File: config.mk
export PLATFORM = asap7
export DESIGN_NAME = mux4to1_reg
export DESIGN_NICKNAME = d
export VERILOG_FILES = /design/src/rtl/mux4to1_pkg.sv /design/src/rtl/mux4to1_lane_sel.sv /design/src/rtl/mux4to1_reg.sv
export SDC_FILE = /design/constraint.sdc
export NUM_CORES = 1
export LEC_CHECK = 0
export ABC_AREA = 1
export BUFFER_PORTS_ARGS = -buffer_cell BUFx3_ASAP7_75t_R
export CAP_MARGIN = 5
export CORE_AREA = 1 1 5.1 5.3
export CORNER = WC
export CTS_CLUSTER_SIZE = 30
export DETAILED_ROUTE_END_ITERATION = 6
export DIE_AREA = 0 0 6.1 6.3
export SLEW_MARGIN = 20
export SYNTH_ARGS = -nofsm -noshare
export SYNTH_HDL_FRONTEND = slang
export SYNTH_SLANG_ARGS = --single-unit
File: constraint.sdc
# times in ps, capacitances in fF
create_clock -name clk -period 220 [get_ports clk]
set_input_delay 11 -clock clk [delete_from_list [all_inputs] [get_ports clk]]
set_output_delay 11 -clock clk [all_outputs]
set_load 5 [all_outputs]
File: src/rtl/mux4to1_pkg.sv
// Shared constants, select type and lane-extraction helper for the registered 4-to-1 selector.
// The optional per-lane selection counters are enabled with MUX4TO1_SEL_CNT_EN.
package mux4to1_pkg;

    localparam int NUM_LANES  = 4;
    localparam int SEL_W      = 2;
    // Widest lane the helper can extract; lanes are zero-padded up to this width.
    localparam int LANE_MAX_W = 64;

    typedef logic [SEL_W-1:0] sel_t;

    // Returns lane s of a vector packed as NUM_LANES lanes of LANE_MAX_W bits, lane 0 in the LSBs.
    function automatic logic [LANE_MAX_W-1:0] lane_of(
        input logic [NUM_LANES*LANE_MAX_W-1:0] d,
        input sel_t                            s
    );
        lane_of = d[int'(s)*LANE_MAX_W +: LANE_MAX_W];
    endfunction

endpackage

File: src/rtl/mux4to1_lane_sel.sv
// Combinational lane picker: returns lane s_i of the packed input d_i, bits taken verbatim.
// Used by mux4to1_reg (optional counters there are enabled with MUX4TO1_SEL_CNT_EN).
module mux4to1_lane_sel
    import mux4to1_pkg::*;
#(
    parameter int WIDTH = 1
) (
    input  logic [NUM_LANES*WIDTH-1:0] d_i,
    input  sel_t                       s_i,
    output logic [WIDTH-1:0]           lane_o
);

    logic [NUM_LANES*LANE_MAX_W-1:0] d_pad_s;

    // Re-pack the lanes onto the fixed LANE_MAX_W pitch the helper expects.
    always_comb begin
        d_pad_s = {(NUM_LANES*LANE_MAX_W){1'b0}};
        for (int i = 0; i < NUM_LANES; i++) begin
            d_pad_s[i*LANE_MAX_W +: LANE_MAX_W] = LANE_MAX_W'(d_i[i*WIDTH +: WIDTH]);
        end
    end

    assign lane_o = WIDTH'(lane_of(d_pad_s, s_i));

endmodule

File: src/rtl/mux4to1_reg.sv
// Registered 4-to-1 lane selector with one-cycle latency, capture enable and valid flag.
// Define MUX4TO1_SEL_CNT_EN to add saturating per-lane selection counters cnt0..cnt3.
module mux4to1_reg
    import mux4to1_pkg::*;
#(
    parameter int WIDTH = 1,
    parameter int CNT_W = 16
) (
    input  logic                       clk,
    input  logic                       rst,
    input  logic [NUM_LANES*WIDTH-1:0] d,
    input  logic [SEL_W-1:0]           s,
    input  logic                       en,
    output logic [WIDTH-1:0]           y,
    output logic                       y_valid,
    output logic [SEL_W-1:0]           sel_q
`ifdef MUX4TO1_SEL_CNT_EN
    ,
    output logic [CNT_W-1:0]           cnt0,
    output logic [CNT_W-1:0]           cnt1,
    output logic [CNT_W-1:0]           cnt2,
    output logic [CNT_W-1:0]           cnt3
`endif
);

    if (WIDTH < 1 || WIDTH > LANE_MAX_W || CNT_W < 1) begin : g_param_err
        $error("mux4to1_reg: WIDTH must be 1..LANE_MAX_W and CNT_W at least 1");
    end

    logic [WIDTH-1:0] lane_s;
    logic [WIDTH-1:0] y_q;
    logic [WIDTH-1:0] y_d;
    logic             valid_q;
    logic             valid_d;
    logic [SEL_W-1:0] sel_d;

    mux4to1_lane_sel #(
        .WIDTH (WIDTH)
    ) u_lane_sel (
        .d_i    (d),
        .s_i    (s),
        .lane_o (lane_s)
    );

    // Capture on en; otherwise hold data and select but drop valid.
    always_comb begin
        y_d     = y_q;
        sel_d   = sel_q;
        valid_d = 1'b0;
        if (en) begin
            y_d     = lane_s;
            sel_d   = s;
            valid_d = 1'b1;
        end else begin
            y_d     = y_q;
            sel_d   = sel_q;
            valid_d = 1'b0;
        end
    end

    // Output register; reset wins over capture.
    always_ff @(posedge clk) begin
        if (rst) begin
            y_q     <= {WIDTH{1'b0}};
            sel_q   <= {SEL_W{1'b0}};
            valid_q <= 1'b0;
        end else begin
            y_q     <= y_d;
            sel_q   <= sel_d;
            valid_q <= valid_d;
        end
    end

    assign y       = y_q;
    assign y_valid = valid_q;

`ifdef MUX4TO1_SEL_CNT_EN
    logic [CNT_W-1:0] cnt_q [NUM_LANES];
    logic [CNT_W-1:0] cnt_d [NUM_LANES];

    // The counter for the captured lane advances and sticks at all-ones.
    always_comb begin
        for (int i = 0; i < NUM_LANES; i++) begin
            cnt_d[i] = cnt_q[i];
            if (en && (s == SEL_W'(i)) && (cnt_q[i] != {CNT_W{1'b1}})) begin
                cnt_d[i] = cnt_q[i] + {{(CNT_W-1){1'b0}}, 1'b1};
            end else begin
                cnt_d[i] = cnt_q[i];
            end
        end
    end

    // Counter registers, cleared together with the output register.
    always_ff @(posedge clk) begin
        for (int i = 0; i < NUM_LANES; i++) begin
            if (rst) begin
                cnt_q[i] <= {CNT_W{1'b0}};
            end else begin
                cnt_q[i] <= cnt_d[i];
            end
        end
    end

    assign cnt0 = cnt_q[0];
    assign cnt1 = cnt_q[1];
    assign cnt2 = cnt_q[2];
    assign cnt3 = cnt_q[3];
`endif

endmodule

**Word level (Yosys, flattened, before mapping)**

Index checks and enable logic that the tools add are counted.

- Multiplexer cells: 1
- Shift-type cells: 1

Operators with widths:

| operator | number |
|---|---|
| $shiftx A256 B9 Y1 | 1 |
| $mux W1 | 1 |

- Word-level logic and storage cells: 5
- Input bits: 9
- Register bits after elaboration: 4
- Output and inout port bits: 4

**Logic depth before layout (Yosys ltp)**

Gate-level depths: netlist of the first run.

- Word-level depth: 1
- Depth in mapped cells: 5
- Gate-level depth less buffers: 5

**By module**

A second synthesis of the first run with hierarchy kept.

- Cell total of the unflattened synthesis: 28
- Area total of the unflattened synthesis: 3.470 sq um

By module, submodules not included:

| module | times used | cells each | area each (sq um) |
|---|---|---|---|
| mux4to1_reg | 1 | 19 | 2.595 |
| mux4to1_lane_sel | 1 | 9 | 0.875 |

**Worst setup path before layout of the first run**

OpenSTA, ideal clock, no wires.

- Path kind: register -> register
- Start: register sel_q[0] (netlist name)
- End: register sel_q[0]
- Setup time: 28.3 ps
- Clock period less this slack: 203.1 ps
- Stages on the path, launching flop included: 4
- Buffers on the path: 0
- Data arrival time: 174.8 ps
- Slack: 16.9 ps
- Cell sequence: DFFHQNx1 > INVx2 > OA21x2 > OA21x2

RTL lines:

| element | line | text |
|---|---|---|
| end signal: assignment | mux4to1_reg.sv:65 | `sel_q <= {SEL_W{1'b0}};` |
| end signal: assignment | mux4to1_reg.sv:69 | `sel_q <= sel_d;` |
| end: declaration | mux4to1_reg.sv:16 | `output logic [SEL_W-1:0] sel_q` |

**Worst setup path in the final report of the first run**

- Start: register y_q, in the netlist y
- End: output y

RTL lines:

| element | line | text |
|---|---|---|
| start: declaration | mux4to1_reg.sv:31 | `logic [WIDTH-1:0] y_q;` |
| start signal: assignment | mux4to1_reg.sv:64 | `y_q <= {WIDTH{1'b0}};` |
| start signal: assignment | mux4to1_reg.sv:68 | `y_q <= y_d;` |
| end: declaration | mux4to1_reg.sv:14 | `output logic [WIDTH-1:0] y,` |

No word-level cell between the ends.

==> run metrics, run 1 <==
RR Startpoint sel_q[0]$_SDFFE_PP0P_; Buffers on Ports 12; post-synthesis register bit count 4; Max clock buf depth 2; clk sink count 4; first-pass GRT wire length around 88 um; Multi-input gate area roughly 1.4 um^2; Tmin final about 190 ps; WP buf/inv 2; Final WS setup between 20 and 30 ps; ratio of cells with drive above 1 in the final layout 57.1%; Clock transition at path regs approximately 15 ps; DR iter-0 viols 0; required time of the critical path about 210 ps; synthesized area roughly 2.9 um^2; M3 usage around 1.9%; Register Area between 1 and 1.5 um^2; Top delay family on crit path flip-flops; largest net degree at the start of global routing 5; Mean Syn Cell Area around 0.12 um^2; M4 usage under 10%; CP Class register to primary output; Worst EP arrival approximately 180 ps; unrepaired setup endpoints after global routing false; DRT Pass-1 Iters 1; sequential share of power approximately two fifths; final net count 53; hold_sp rst; worst vdd ir between 1500 and 2000 uV; GRT M2 Usage 4.61%; Num CTS Buffers 3; CP max stage cell DFFHQNx1; logic gate share of total power a little over a quarter; vias in the first global route between 200 and 250; Fmax achieved around 5000 MHz; CP Depth 2; DP Wirelength about 48 um; Max-slew headroom 84.8%; sw frac 27.4%; # Max-Cap Violations 0; die height 6.30 um; gr usage total under 10%; Crit. End Element primary output; Tcrit/Tclk final between 80% and 90%; drc violations 0; most frequent cells in the layout 12 x BUFx3, 5 x BUFx2; worst skew pair latency 49 ps; routed wire length per instance around 0.79 um; worst reg2reg endpoint sel_q[0]$_SDFFE_PP0P_; most common cell after layout, fill and taps aside BUFx3; Vias/cell about 3.6; fin. max-slew vios 0; core area about 16 um^2; RD Place Congestion about 0.46; hold path endpoint y_valid$_SDFF_PP0_; static leakage approximately 0.056 uW; busiest layer in global routing M2; ant diodes 0; Power Dens Cells just over 9000 mW/mm^2; Final setup viols 0; Yosys warning count 1; worst r2r path cells 3; critical path peak fanout 2; vias 259; Syn-to-layout area delta 78.9%; Net Switching 13.3 uW; final core utilization a little under a third; final hold viol count 0; sequential area share after synthesis 40.2%; setup_tns 0 ps; Place WS between 30 and 40 ps; DIE AREA 38.4 um^2; WHS Path Cells 3; R2R Setup Slk between 40 and 50 ps; total power 48.6 uW; Clock power frac 35.2%; TritonCTS clock tree done; worst min-delay path class input pin to register; Post-Syn Instances 25; Cell Int Power 35.2 uW; io pins 13; post-route ant nets 0; Slew @ Worst Pin between 40 and 50 ps; fillcell total 92; H-tree lvl count 1; total wire length 57 um; gr ovfl total 0; critical-path cell list INVx1 > BUFx3; run status finished clean; Post-Synthesis Net Count 34; Initial Util between 15 and 20%; Max Clock Skew 0 ps; clock root buffer BUFx2; num rows 15; Crit path largest cell delay a little under 80 ps; Distinct cells, synth 10; die width between 6 and 7 um; CP startpoint kind register
power groups by stage:
stage / combinational [uW] / sequential, uW / clock [uW]
final: 12.7 / 18.7 / 17.1
after global routing: 13.3 / 18.7 / 18.4
after CTS: 12.9 / 18.7 / 17.5
after detailed placement: 12.4 / 19.1 / 0
after global placement: 12.3 / 19.1 / 0
after floorplan: 6.76 / 19.0 / 0
tightest hold or removal path, cell delays in order:
cell and delay (ps):
BUFx2 19, BUFx3 24, NOR2x1 15
Yosys cell counts (all sizes together):
| library cell | count | area [um^2] |
|---|---|---|
| NOR2 | 4 | 0.350 |
| OAI21 | 1 | 0.117 |
| OA21 | 4 | 0.408 |
| INV | 7 | 0.365 |
| AO21 | 1 | 0.0875 |
| NAND2 | 2 | 0.175 |
| DFFHQN | 4 | 1.17 |
| AOI21 | 2 | 0.233 |
stage by stage:
stage	std cells	hold slack [ps]	area (um^2)
detailed placement	67	32.9	4.83
global placement	67	32.5	4.83
CTS	72	1.26	5.19
finish	72	1.72	5.19
floorplan	25	5.05	2.90
global route	72	1.63	5.19
area by class of cell:
class                           instances  area share [%]
Multi-Input combinational cell         14            26.4
Timing Repair Buffer                   14            23.0
Sequential cell                         4            22.5
Clock buffer                            3            4.21
Tap cell                               30            16.9
Inverter                                7            7.02
repair_timing:
item | CTS | global route
resized for setup | 0 | 0
setup buffers | 0 | 0
hold buffers | 2 | 0
endpoints found under the hold margin | 2 | 0
kinds of logic after synthesis:
| kind of cell | count (synthesis) | synth area share (%) |
|---|---|---|
| simple gates | 6 | 18.1 |
| compound gates | 8 | 29.1 |
| buf+inv | 7 | 12.6 |
| flops | 4 | 40.2 |
how the worst max path moves through the flow:
stage / start / endpoint
after floorplan: sel_q[0]$_SDFFE_PP0P_ / sel_q[0]$_SDFFE_PP0P_
after global placement: sel_q[1]$_SDFFE_PP0P_ / sel_q[1]$_SDFFE_PP0P_
after detailed placement: sel_q[0]$_SDFFE_PP0P_ / sel_q[0]$_SDFFE_PP0P_
after CTS: y$_SDFFE_PP0P_ / y
after global routing: y$_SDFFE_PP0P_ / y
final: y$_SDFFE_PP0P_ / y
flip-flops by register name, indices dropped and copies added (netlist names):
signal,count
y,1
sel_q,2
y_valid,1
layer usage:
layer  routed length (um)  part of all wire [%]  vias up
M7                      0                     0        -
M3                     15                    26       20
M6                      0                     0        0
M2                     25                    44      124
M4                     13                    23        5
M5                      2                   3.5        0
M1                      -                     -      110
Note: power is estimated with default switching activity, not from simulation.
==> inputs of run 2 (changes only) <==
Settings changed: PLACE_DENSITY from default to 0.45, SKIP_CTS_REPAIR_TIMING from default to 1.
==> run 2 against run 1 <==
Compared with the run above: sequential cell count unchanged; power decreased by 0.21%; global-route usage increased by 0.21 points; sequential power about the same; worst setup slack improved by 0.71 ps; critical endpoint unchanged; clock skew unchanged; non-clock buffer count increased by 1; register-to-register slack about the same; largest cell class unchanged; largest power group unchanged; first-iteration DRC count unchanged; clock power decreased by 2%; count of clock-buffer cells in the layout unchanged.
==> run metrics, run 2 (synthesis results as in run 1) <==
most frequent cells in the layout 12 x BUFx3, 6 x BUFx2; RD Place Congestion around 0.48; total wire length between 50 and 60 um; WL M4 approximately 9 um; Num CTS Buffers 3; DRT M2 WL ~23 um; most common cell after layout, fill and taps aside BUFx3; Crit path largest cell delay between 70 and 80 ps; die height 6.30 um; unrepaired setup endpoints after global routing false; critical-path cell list INVx1 > BUFx3; Crit. End Element primary output; clock root buffer BUFx2; vias in the first global route roughly 250; RR Startpoint sel_q[0]$_SDFFE_PP0P_; clk sink count 4; Top delay family on crit path flip-flops; Syn-to-layout area delta 81.4%; run status finished clean; total power between 40 and 50 uW; ant diodes 0; required time of the critical path roughly 210 ps; static leakage approximately 0.057 uW; first-pass GRT wire length approximately 95 um; Post-Place Cells 67; Tmin final approximately 190 ps; CP max stage cell DFFHQNx1; worst r2r path cells 3; Max clock buf depth 2; Power Dens Cells ~9200 mW/mm^2; hold_sp rst; gr ovfl total 0; setup_tns 0 ps; Top Layer Used M5; Layout Cells excl Fill between 70 and 80; CP Class register to primary output; worst skew pair latency 49 ps; WP buf/inv 2; DIE AREA approximately 38 um^2; Final setup viols 0; final net count 54; Buffers on Ports 12; logic gate share of total power a little over a quarter; gr usage total between 2 and 2.5%; fin. max-slew vios 0; core area between 15 and 20 um^2; post-route ant nets 0; routed wire length per instance 0.795 um; critical path peak fanout 2; DRT Pass-1 Iters 1; hold path endpoint y_valid$_SDFF_PP0_; Max-slew headroom approximately 86%; Clock power frac around a third; CP startpoint kind register; # Max-Cap Violations 0; ratio of cells with drive above 1 in the final layout 58.1%; H-tree lvl count 1; io pins 13; Vias/cell 3.34; R2R Setup Slk 44 ps; Worst EP arrival between 150 and 200 ps; DR WL M3 19 um; Fmax achieved roughly 5200 MHz; Initial Util 17.7%; Clock transition at path regs roughly 14 ps; die width roughly 6 um; Tcrit/Tclk final ~88%; max reg flops 2; sw frac 26.8%; vias about 240; DR iter-0 viols 0; TritonCTS clock tree done; DP Wirelength between 50 and 60 um; worst vdd ir between 1500 and 2000 uV; drc violations 0; largest net degree at the start of global routing 5; num rows 15; Cell Int Power roughly 35 uW; Net Switching around 13 uW; register with the most flip-flops sel_q; WHS Path Cells 3; Max Clock Skew 0 ps; worst reg2reg endpoint sel_q[0]$_SDFFE_PP0P_; final hold viol count 0; sequential share of power 38.7%; worst min-delay path class input pin to register; Slew @ Worst Pin 45.6 ps
run 2: metal layers:
metal  track usage, %  vias to the layer above
M5               2.94                        0
M7                  0                        -
M3               2.85                       16
M6                  0                        0
M2               3.66                      112
M1                  -                      112
M4               2.29                        4
run 2: worst max-delay path by stage:
stage	start	end	cells past startpoint	slack [ps]
final	y$_SDFFE_PP0P_	y	2	27
after global routing	y$_SDFFE_PP0P_	y	2	17
after CTS	y$_SDFFE_PP0P_	y	2	25
after detailed placement	sel_q[0]$_SDFFE_PP0P_	sel_q[0]$_SDFFE_PP0P_	3	38
after global placement	sel_q[0]$_SDFFE_PP0P_	sel_q[0]$_SDFFE_PP0P_	3	41
after floorplan	sel_q[0]$_SDFFE_PP0P_	sel_q[0]$_SDFFE_PP0P_	3	17
run 2: worst reg2reg max path, stage by stage, from the launching register on:
cell	delay, ps
DFFHQNx1	78
INVx2	18
OA21x2	32
OA21x2	30
run 2: area by class of cell:
cell class | instances | area (um^2)
clock buffers | 3 | 0.219
repair buffers | 15 | 1.27
flip-flops and latches | 4 | 1.17
inverters | 7 | 0.365
fillers | 86 | 11.1
well taps | 30 | 0.875
multi-input cells | 14 | 1.37
run 2: power by group through the flow:
stage | clock [uW] | sequential (uW) | combinational [uW]
2_1_floorplan | 0 | 19.0 | 6.76
3_3_place_gp | 0 | 19.1 | 12.2
3_5_place_dp | 0 | 19.1 | 12.4
4_1_cts | 17.0 | 18.8 | 12.4
5_1_grt | 18.4 | 18.8 | 13.6
6_report | 16.7 | 18.7 | 13.0
run 2: through the flow:
step | setup slack (ps) | hold WS (ps) | utilization [%] | cell area, um^2
2_1_floorplan | 16.9 | 5.05 | - | 2.90
3_3_place_gp | 40.9 | 32.8 | 29.4 | 4.83
3_5_place_dp | 38.1 | 32.8 | 29.4 | 4.83
4_1_cts | 24.8 | -21.2 | 30.8 | 5.04
5_1_grt | 17.5 | 0.933 | 32.1 | 5.26
6_report | 26.7 | 2.45 | 32.1 | 5.26
==> inputs of run 3 (changes only) <==
Settings changed: ABC_AREA 1 to default, PLACE_DENSITY 0.45 to 0.46.
==> run 3 against run 2 <==
Compared with the run above: synthesized cell count rose by 8.0%; count of clock-buffer cells in the layout did not move; clock power rose by 2%; hold slack improved by 2.3 ps; power fell by 2.8%; clock skew did not move.
==> run metrics, run 3 <==
Initial Util 18.6%; most frequent cells in the layout 12 x BUFx3, 5 x INVx1, 4 x DFFHQNx1; DP Wirelength a little under 50 um; RD Place Congestion 0.457; Yosys top cell area share between 30% and 40%; Fmax achieved 5010 MHz; sequential area share after synthesis 38.3%; post-synthesis register bit count 4; synth top area cells DFFHQNx1 38%, INVx1 10%, AND2x2 8.6%; total wire length 53 um; Power Dens Cells around 9600 mW/mm^2; Max Clock Skew 0 ps; Crit. End Element primary output; Post-DP Area 4.71 um^2; vias in the first global route 268; required time of the critical path between 200 and 250 ps; Main synth FF type DFFHQNx1; Synth async-reset ratio 0%; Slew @ Worst Pin about 51 ps; finished layout cell area 4.93 um^2; Num CTS Buffers 3; H-tree lvl count 1; ant diodes 0; register with the most flip-flops sel_q; num rows 15; Post-Syn Instances 27; Distinct cells, synth 11; CP max stage cell DFFHQNx1; Buffers on Ports 12; Max-slew headroom about 84%; max reg flops 2; setup_tns 0 ps; Mean Syn Cell Area around 0.11 um^2; Worst EP arrival roughly 190 ps; worst min-delay path class input pin to register; core area about 16 um^2; clock root buffer BUFx2; final net count 50; synthesized area approximately 3 um^2; clk sink count 4; fillcell total slightly below 90; Vias/cell 3.57; largest net degree at the start of global routing 9; Post-Synthesis Net Count 36; Crit path largest cell delay approximately 83 ps; TritonCTS clock tree done; final hold viol count 0; Syn-to-layout area delta 61.7%; unrepaired setup endpoints after global routing false; run status finished clean; CP startpoint kind register; DRT Pass-1 Iters 1; Tmin final about 200 ps; gr usage total between 2 and 2.5%; Synth area leader DFFHQNx1; Tcrit/Tclk final 90.8%; static leakage 0.0544 uW; io pins 13; CP Class register to primary output; most common cell after layout, fill and taps aside BUFx3; DR iter-0 viols 0; Yosys warning count 1; die width between 6 and 7 um; die height 6.30 um; top cells by count, synth 7 x INVx1, 4 x DFFHQNx1, 3 x AND2x2; drc violations 0; most common cell in the netlist INVx1; post-route ant nets 0; critical-path cell list INVx1 > BUFx3; fin. max-slew vios 0; DIE AREA ~38 um^2; Final setup viols 0; ratio of cells with drive above 1 in the final layout between 50% and 60%; gr ovfl total 0; vias 246; Clock transition at path regs ~15 ps; first-pass GRT wire length around 93 um; worst skew pair latency about 50 ps; routed wire length per instance ~0.77 um; worst vdd ir roughly 1900 uV; Max clock buf depth 2; # Max-Cap Violations 0; critical path peak fanout 2
-- run 3: changes by cell type in the layout (fill, tap and decap cells not counted), sizes merged --
| cell | before | now |
|---|---|---|
| BUF | 18 | 15 |
| OA211 | 0 | 2 |
| OA21 | 4 | 0 |
| NOR2 | 4 | 1 |
| AO21 | 1 | 2 |
| AO222 | 0 | 1 |
| OAI21 | 1 | 0 |
| AND3 | 0 | 2 |
| AND2 | 0 | 3 |
| AOI21 | 2 | 0 |
-- run 3: cell families after synthesis --
group	count (synthesis)	share of synthesized area [%]
compound gates	5	19.1
simple gates	8	23.0
buf+inv	10	19.6
flops	4	38.3
-- run 3: final timing paths --
| check | cells after the start | from | slack (ps) | endpoint |
|---|---|---|---|---|
| worst max-delay path | 2 | y$_SDFFE_PP0P_ | 20 | y |
| worst min-delay path | 2 | en | 5 | y_valid$_SDFF_PP0_ |
| worst max register to register | 2 | y$_SDFFE_PP0P_ | 43 | y$_SDFFE_PP0P_ |
| worst min register to register | 2 | sel_q[0]$_SDFFE_PP0P_ | 116 | sel_q[0]$_SDFFE_PP0P_ |
-- run 3: per-layer routing --
layer / up-vias / wire [um] / track usage [%] / share of wire, %
M1: 107 / - / - / -
M2: 112 / 16 / 2.65 / 30
M3: 16 / 20 / 3.17 / 38
M4: 11 / 6 / 1.83 / 11
M5: 0 / 10 / 3.92 / 19
M6: 0 / 0 / 0 / 0
M7: - / 0 / 0 / 0
-- run 3: cell type report --
cell class	count	area [um^2]	share of cell area (%)
sequential	4	1.17	23.7
inverter	7	0.335	6.80
timing repair buffer	12	1.05	21.3
tap	30	0.875	17.8
clock buffer	3	0.219	4.44
multi-input combinational	13	1.28	26.0
-- run 3: report_power, final --
group	leakage [uW]	internal (uW)	switching, uW	total [uW]
Combinational	0.0403	6.06	5.12	11.2
Sequential	0.0113	18.3	0.536	18.8
Clock	0.00283	10.7	6.40	17.1
Total	0.0544	35.0	12.1	47.1
-- run 3: critical path, delay by kind of cell (launching register included) --
kind / cells / cell delay [ps]
flops: 1 / 83
buf+inv: 2 / 56
-- run 3: stage by stage --
| step | hold slack [ps] | utilization, % | std cells | power (uW) | setup WS (ps) |
|---|---|---|---|---|---|
| after floorplan | 41.0 | - | 27 | 26.9 | 17.0 |
| final | 4.76 | 30.0 | 69 | 47.1 | 20.3 |
| after detailed placement | 59.1 | 28.7 | 66 | 30.6 | 44.0 |
| after global routing | 2.78 | 30.0 | 69 | 49.6 | 10.9 |
| after CTS | 4.13 | 30.0 | 69 | 47.8 | 18.0 |
| after global placement | 59.3 | 28.7 | 66 | 30.5 | 44.5 |
